--- config.mk ---
export PLATFORM = ihp-sg13g2
export DESIGN_NAME = mux_nx1_scan
export DESIGN_NICKNAME = d
export VERILOG_FILES = /design/src/rtl/mux_pkg.sv /design/src/rtl/mux_nx1_scan_ctr.sv /design/src/rtl/mux_nx1_scan.sv
export SDC_FILE = /design/constraint.sdc
export NUM_CORES = 1
export LEC_CHECK = 0
export BUFFER_PORTS_ARGS = -buffer_cell sg13g2_buf_2
export CAP_MARGIN = 40
export CELL_PAD_IN_SITES_DETAIL_PLACEMENT = 0
export CELL_PAD_IN_SITES_GLOBAL_PLACEMENT = 1
export CORE_AREA = 24 24 106 109
export CTS_CLUSTER_SIZE = 6
export DETAILED_ROUTE_END_ITERATION = 8
export DIE_AREA = 0 0 130 133
export MAX_ROUTING_LAYER = Metal4
export PLACE_DENSITY = 0.81
export SLEW_MARGIN = 10
export SYNTH_ARGS = -nofsm -noshare
export SYNTH_HDL_FRONTEND = slang
export SYNTH_HIERARCHICAL = 1
export SYNTH_SLANG_ARGS = --single-unit
--- constraint.sdc ---
create_clock -name clk -period 2.3 [get_ports clk]
set_input_delay 0.69 -clock clk [delete_from_list [all_inputs] [get_ports clk]]
set_output_delay 0.69 -clock clk [all_outputs]
set_load 0.02 [all_outputs]
--- src/rtl/mux_pkg.sv ---
// rtl/mux_pkg.sv - shared state type and mode encodings for mux_nx1_scan
package mux_pkg;

    typedef enum logic [1:0] {
        IDLE   = 2'd0,
        MANUAL = 2'd1,
        SCAN   = 2'd2
    } state_t;

    localparam logic MODE_MANUAL = 1'b0;
    localparam logic MODE_SCAN   = 1'b1;

endpackage

--- src/rtl/mux_nx1_scan_ctr.sv ---
// rtl/mux_nx1_scan_ctr.sv - SCAN dwell counter and channel index with wrap/skip
module scan_ctr #(
    parameter int N_CH  = 4,
    parameter int DWELL = 4,
    localparam int SEL_W = $clog2(N_CH)
) (
    input  logic             clk,
    input  logic             rst_n,
    input  logic             restart,
    input  logic             freeze,
    input  logic [N_CH-1:0]  mask,
    output logic [SEL_W-1:0] cur,
    output logic             strobe
);

    localparam int DW_W = (DWELL > 1) ? $clog2(DWELL) : 1;
    localparam logic [DW_W-1:0]  DWELL_LAST = DW_W'(DWELL - 1);
    localparam logic [SEL_W:0]   N_CH_EXT   = (SEL_W + 1)'(N_CH);

    logic [DW_W-1:0]  dwell;
    logic [SEL_W-1:0] next_ch;
    logic             cur_en;
    logic             all_masked;

    assign cur_en     = mask[cur];
    assign all_masked = (mask == '0);
    assign strobe     = !restart && !freeze && cur_en && (dwell == DWELL_LAST);

    // Next enabled channel after cur, wrapping; may land back on cur itself
    always_comb begin
        logic [SEL_W:0] idx;
        logic           found;
        next_ch = cur;
        idx     = '0;
        found   = 1'b0;
        for (int i = 1; i <= N_CH; i++) begin
            idx = {1'b0, cur} + (SEL_W + 1)'(i);
            if (idx >= N_CH_EXT) begin
                idx = idx - N_CH_EXT;
            end
            if (!found && mask[idx[SEL_W-1:0]]) begin
                next_ch = idx[SEL_W-1:0];
                found   = 1'b1;
            end
        end
    end

    // Dwell/channel state: restart wins, then freeze/all-masked hold, masked channel skipped
    always_ff @(posedge clk or negedge rst_n) begin
        if (!rst_n) begin
            cur   <= '0;
            dwell <= '0;
        end else if (restart) begin
            cur   <= '0;
            dwell <= '0;
        end else if (freeze || all_masked) begin
            cur   <= cur;
            dwell <= dwell;
        end else if (!cur_en) begin
            cur   <= next_ch;
            dwell <= '0;
        end else if (dwell == DWELL_LAST) begin
            cur   <= next_ch;
            dwell <= '0;
        end else begin
            dwell <= dwell + 1'b1;
        end
    end

endmodule

--- src/rtl/mux_nx1_scan.sv ---
// rtl/mux_nx1_scan.sv - registered N-channel mux with MANUAL/SCAN modes; optional MUX_SCAN_MASK_EN
module mux_nx1_scan
    import mux_pkg::*;
#(
    parameter int WIDTH = 8,
    parameter int N_CH  = 4,
    parameter int DWELL = 4,
    localparam int SEL_W = $clog2(N_CH)
) (
    input  logic                  clk,
    input  logic                  rst_n,
    input  logic [N_CH*WIDTH-1:0] in_bus,
    input  logic                  en,
    input  logic                  mode,
    input  logic [SEL_W-1:0]      sel,
    input  logic                  out_ready,
`ifdef MUX_SCAN_MASK_EN
    input  logic [N_CH-1:0]       ch_mask,
`endif
    output logic [WIDTH-1:0]      out,
    output logic [SEL_W-1:0]      out_ch,
    output logic                  out_valid,
    output logic                  sel_err
);

    localparam logic [SEL_W:0]   N_CH_EXT = (SEL_W + 1)'(N_CH);
    localparam logic [SEL_W-1:0] LAST_CH  = SEL_W'(N_CH - 1);

    state_t           state;
    state_t           state_nxt;
    logic [WIDTH-1:0] ch_data [N_CH];
    logic [N_CH-1:0]  scan_mask;
    logic [SEL_W-1:0] scan_cur;
    logic             scan_strobe;
    logic             capture_ok;
    logic             accept;
    logic             man_cap;
    logic             scan_cap;
    logic             sel_bad;
    logic [SEL_W-1:0] man_ch;

    for (genvar k = 0; k < N_CH; k++) begin : g_ch
        assign ch_data[k] = in_bus[k*WIDTH +: WIDTH];
    end

`ifdef MUX_SCAN_MASK_EN
    assign scan_mask = ch_mask;
`else
    assign scan_mask = '1;
`endif

    assign capture_ok = !out_valid || out_ready;
    assign accept     = out_valid && out_ready;
    assign sel_bad    = ({1'b0, sel} >= N_CH_EXT);
    assign man_ch     = sel_bad ? LAST_CH : sel;
    assign man_cap    = (state == MANUAL) && capture_ok;
    assign scan_cap   = (state == SCAN) && scan_strobe;

    // Counters sit at channel 0 / dwell 0 whenever not scanning, so every SCAN entry restarts
    scan_ctr #(
        .N_CH  (N_CH),
        .DWELL (DWELL)
    ) u_scan_ctr (
        .clk     (clk),
        .rst_n   (rst_n),
        .restart (state != SCAN),
        .freeze  (!capture_ok),
        .mask    (scan_mask),
        .cur     (scan_cur),
        .strobe  (scan_strobe)
    );

    // Mode state register
    always_ff @(posedge clk or negedge rst_n) begin
        if (!rst_n) begin
            state <= IDLE;
        end else begin
            state <= state_nxt;
        end
    end

    // Next state: enable gates everything, mode picks MANUAL or SCAN
    always_comb begin
        state_nxt = state;
        if (!en) begin
            state_nxt = IDLE;
        end else if (mode == MODE_SCAN) begin
            state_nxt = SCAN;
        end else begin
            state_nxt = MANUAL;
        end
    end

    // Output register: capture replaces any sample, else an accepted sample drops valid
    always_ff @(posedge clk or negedge rst_n) begin
        if (!rst_n) begin
            out       <= '0;
            out_ch    <= '0;
            out_valid <= 1'b0;
            sel_err   <= 1'b0;
        end else if (man_cap) begin
            out       <= ch_data[man_ch];
            out_ch    <= man_ch;
            out_valid <= 1'b1;
            sel_err   <= sel_bad;
        end else if (scan_cap) begin
            out       <= ch_data[scan_cur];
            out_ch    <= scan_cur;
            out_valid <= 1'b1;
            sel_err   <= 1'b0;
        end else if (accept) begin
            out_valid <= 1'b0;
        end
    end

endmodule

==> metrics.txt <==
maximum number of pins on one net before global-route repair 11; final hold viol count 0; min-delay worst type flop to flop; setup-violating endpoint count in the final report 0; number of buffers added for setup after CTS 0; number of antenna violations at the first check in global routing 0; floorplan die width 130 um; clock latency on the worst-skew pair 0.19 ns; ratio of cells with drive above 1 in the final layout 0.2458; fmax 0.6195 GHz; Worst-Margin Slew ~0.29 ns; status completed; global-route wire length before repair roughly 9.0 mm; via total after detailed routing 1309; register area share after synthesis 0.3032; combinational family with the most area after synthesis multiplexers; clock tree from TritonCTS done; # fillers between 300 and 400; FF+latch count, synth 17; Synth Area per Inst 17.84 um^2; startpoint of the lowest-slack hold path u_scan_ctr/dwell[0]; total grt overflow 0; DR WL/cell 24.84 um; endpoint of the worst hold-timing path u_scan_ctr/dwell[0]; wire length reported by the detailed router around 5.9 mm; Pwr Density 251.1 nW/um^2; Core Area about 6500 um^2; Pleak ~210 nW; final worst path period share 0.7018; Worst R2R Start state[1]; Nets around 270; Worst R2R End out[6]; total number of tap cells 0; Yosys cell types 29; number of clock buffers inserted by TritonCTS 5; fraction of the mapped netlist area in simple logic gates 0.2061; Crit Path Class input port to flop; required time of the critical path approximately 2.4 ns; Max-Slew Margin vs Limit 0.8829; final slew viol count 0; total standard cell area after synthesis ~2700 um^2; Clk Tree Root Cell buf_4; gate count after technology mapping about 150; clock skew after layout roughly 0.0039 ns; number of warning messages in the yosys log 4; standard cell area after detailed placement approximately 3300 um^2; number of max-cap violations 0; I/O Buffers 49; sum of negative setup slack 0 ns; length of routed Metal3 wiring 2.790 mm; pins over their fanout limit 0; clock sink count 17; number of global-route vias before repair 1488; Worst-path clk slew ~0.04 ns; CTS resizes 0; maximum count of clock buffers along a single path 2; last weighted congestion value of the routability-driven placer between 0.6 and 0.7; arrival time at the worst endpoint 1.68 ns; num rows 21; overall die height roughly 130 um; critical path startpoint category input port; maximum fanout along the worst path 8; peak ir drop on the vdd network between 2 and 2.5 mV; Vias/cell around 5.5; slack of the worst reg-to-reg path just over 0.9 ns; post-synthesis mux area share 0.2754; Die Area around 17000 um^2; number of diodes 0; post-detailed-route DRC marker count 0; final design area excluding fillers between 3000 and 4000 um^2; routed length on Metal4 between 50 and 60 um; hold depth 1; area delta synth->final 22.46%; Post-Place Setup Slack between 0.5 and 0.6 ns; Initial Util 0.4241; Metal2 WL about 3.0 mm; GRT Overall Usage 0.06419; first-pass detailed-route iteration total 4; post-synthesis share of cell area spent on xor and xnor gates 0.005284; number of H-tree levels 2; compound-cell area share of the yosys netlist 0.1030; number of buffers added to fix hold violations after cts 0; drt initial violations 86; cell count of the worst reg-to-reg path 10; RSZ-0062 raised after global routing no; Final Power about 0.84 mW; worst setup margin between 0.6 and 0.7 ns; Final min period approximately 1.6 ns; I/O pin total 51; number of nets still failing antenna checks after routing 0; crit path capture type flop; half-perimeter wire length after placement between 4 and 5 mm
## metrics by stage
stage	util	hold WS [ns]	instances
2_1_floorplan	-	0.2797	174
3_3_place_gp	0.5056	0.3105	228
3_5_place_dp	0.5056	0.3099	228
4_1_cts	0.5193	0.3210	236
5_1_grt	0.5193	0.3510	236
6_report	0.5193	0.3210	236
## cell type report
type | count | area, um^2 | share of cell area
clock inverter | 3 | 16.33 | 0.004854
clock buffer | 5 | 72.58 | 0.02157
inverter | 16 | 87.09 | 0.02589
tie | 22 | 159.7 | 0.04746
timing repair buffer | 67 | 575.2 | 0.1710
sequential | 17 | 832.8 | 0.2476
multi-input combinational | 106 | 1620 | 0.4817
## power by group
part,internal (mW),total [mW],switching (mW)
Combinational,0.118,0.224,0.106
Clock,0.0836,0.153,0.0696
Sequential,0.452,0.467,0.0156
Total,0.654,0.845,0.191
## worst max-delay path, stage by stage
cell	delay, ns
buf_2	0.05
nand2b_1	0.13
inv_1	0.07
or2_1	0.12
nor2b_1	0.08
nand3b_1	0.19
buf_1	0.19
nand2b_1	0.12
nand3b_1	0.05
## worst max path at each step
stage | from | to | slack, ns
floorplan | out_ready | out_ch[0] | 0.35
global placement | out_ready | out[4] | 0.53
detailed placement | out_ready | out[6] | 0.50
CTS | out_ready | out[6] | 0.69
global route | out_ready | out[4] | 0.58
finish | out_ready | out[6] | 0.69
## per-layer routing
metal / vias to the layer above / global-route usage / share of wire
Metal4: 0 / 0 / 0.0090
Metal3: 4 / 0.08087 / 0.48
Metal1: 734 / - / -
Metal5: - / - / 0
Metal2: 571 / 0.1062 / 0.51
## cells by family (layout without fill, tap and decap cells)
group           Yosys count  count (layout)
xor+xnor                  1               1
flops                    17              17
mux                      23              23
other cells               2              22
simple gates             57              57
compound gates           25              25
buf+inv                  29              91
## placed cells by master (no fill, tap or decap), types with 8 or more instances in the layout
master	netlist	final
mux4_1	17	17
nand2b_1	14	14
nand3_1	9	9
dfrbpq_1	17	17
inv_1	16	19
buf_1	4	18
o21ai_1	8	8
tiehi	1	21
buf_2	3	49
nand3b_1	10	10
a221oi_1	9	9
## cell usage after synthesis (all sizes together)
| cell type | n | area (um^2) |
|---|---|---|
| nor3 | 1 | 9.072 |
| nand3 | 9 | 81.65 |
| nor2 | 1 | 7.258 |
| a221oi | 9 | 130.6 |
| dfrbpq | 17 | 832.8 |
| and2 | 4 | 36.29 |
| o21ai | 8 | 72.58 |
| a21oi | 6 | 54.43 |
| mux2 | 6 | 108.9 |
| nand3b | 10 | 127.0 |
| xnor2 | 1 | 14.52 |
| nor2b | 4 | 43.55 |
| a21o | 2 | 25.40 |
| inv | 16 | 87.09 |
| or2 | 2 | 18.14 |
| tiehi | 1 | 7.258 |
| nor4 | 4 | 54.43 |
| buf | 13 | 192.3 |
| nand2b | 14 | 127.0 |
| nand2 | 8 | 61.69 |
| tielo | 1 | 7.258 |
| mux4 | 17 | 647.7 |
## flip-flops by register name, indices dropped and copies added (netlist names)
| register | cells |
|---|---|
| out_ch | 2 |
| u_scan_ctr/dwell | 2 |
| out | 8 |
| out_valid | 1 |
| state | 2 |
| u_scan_ctr/cur | 2 |
(Power assumes the default switching activity.)
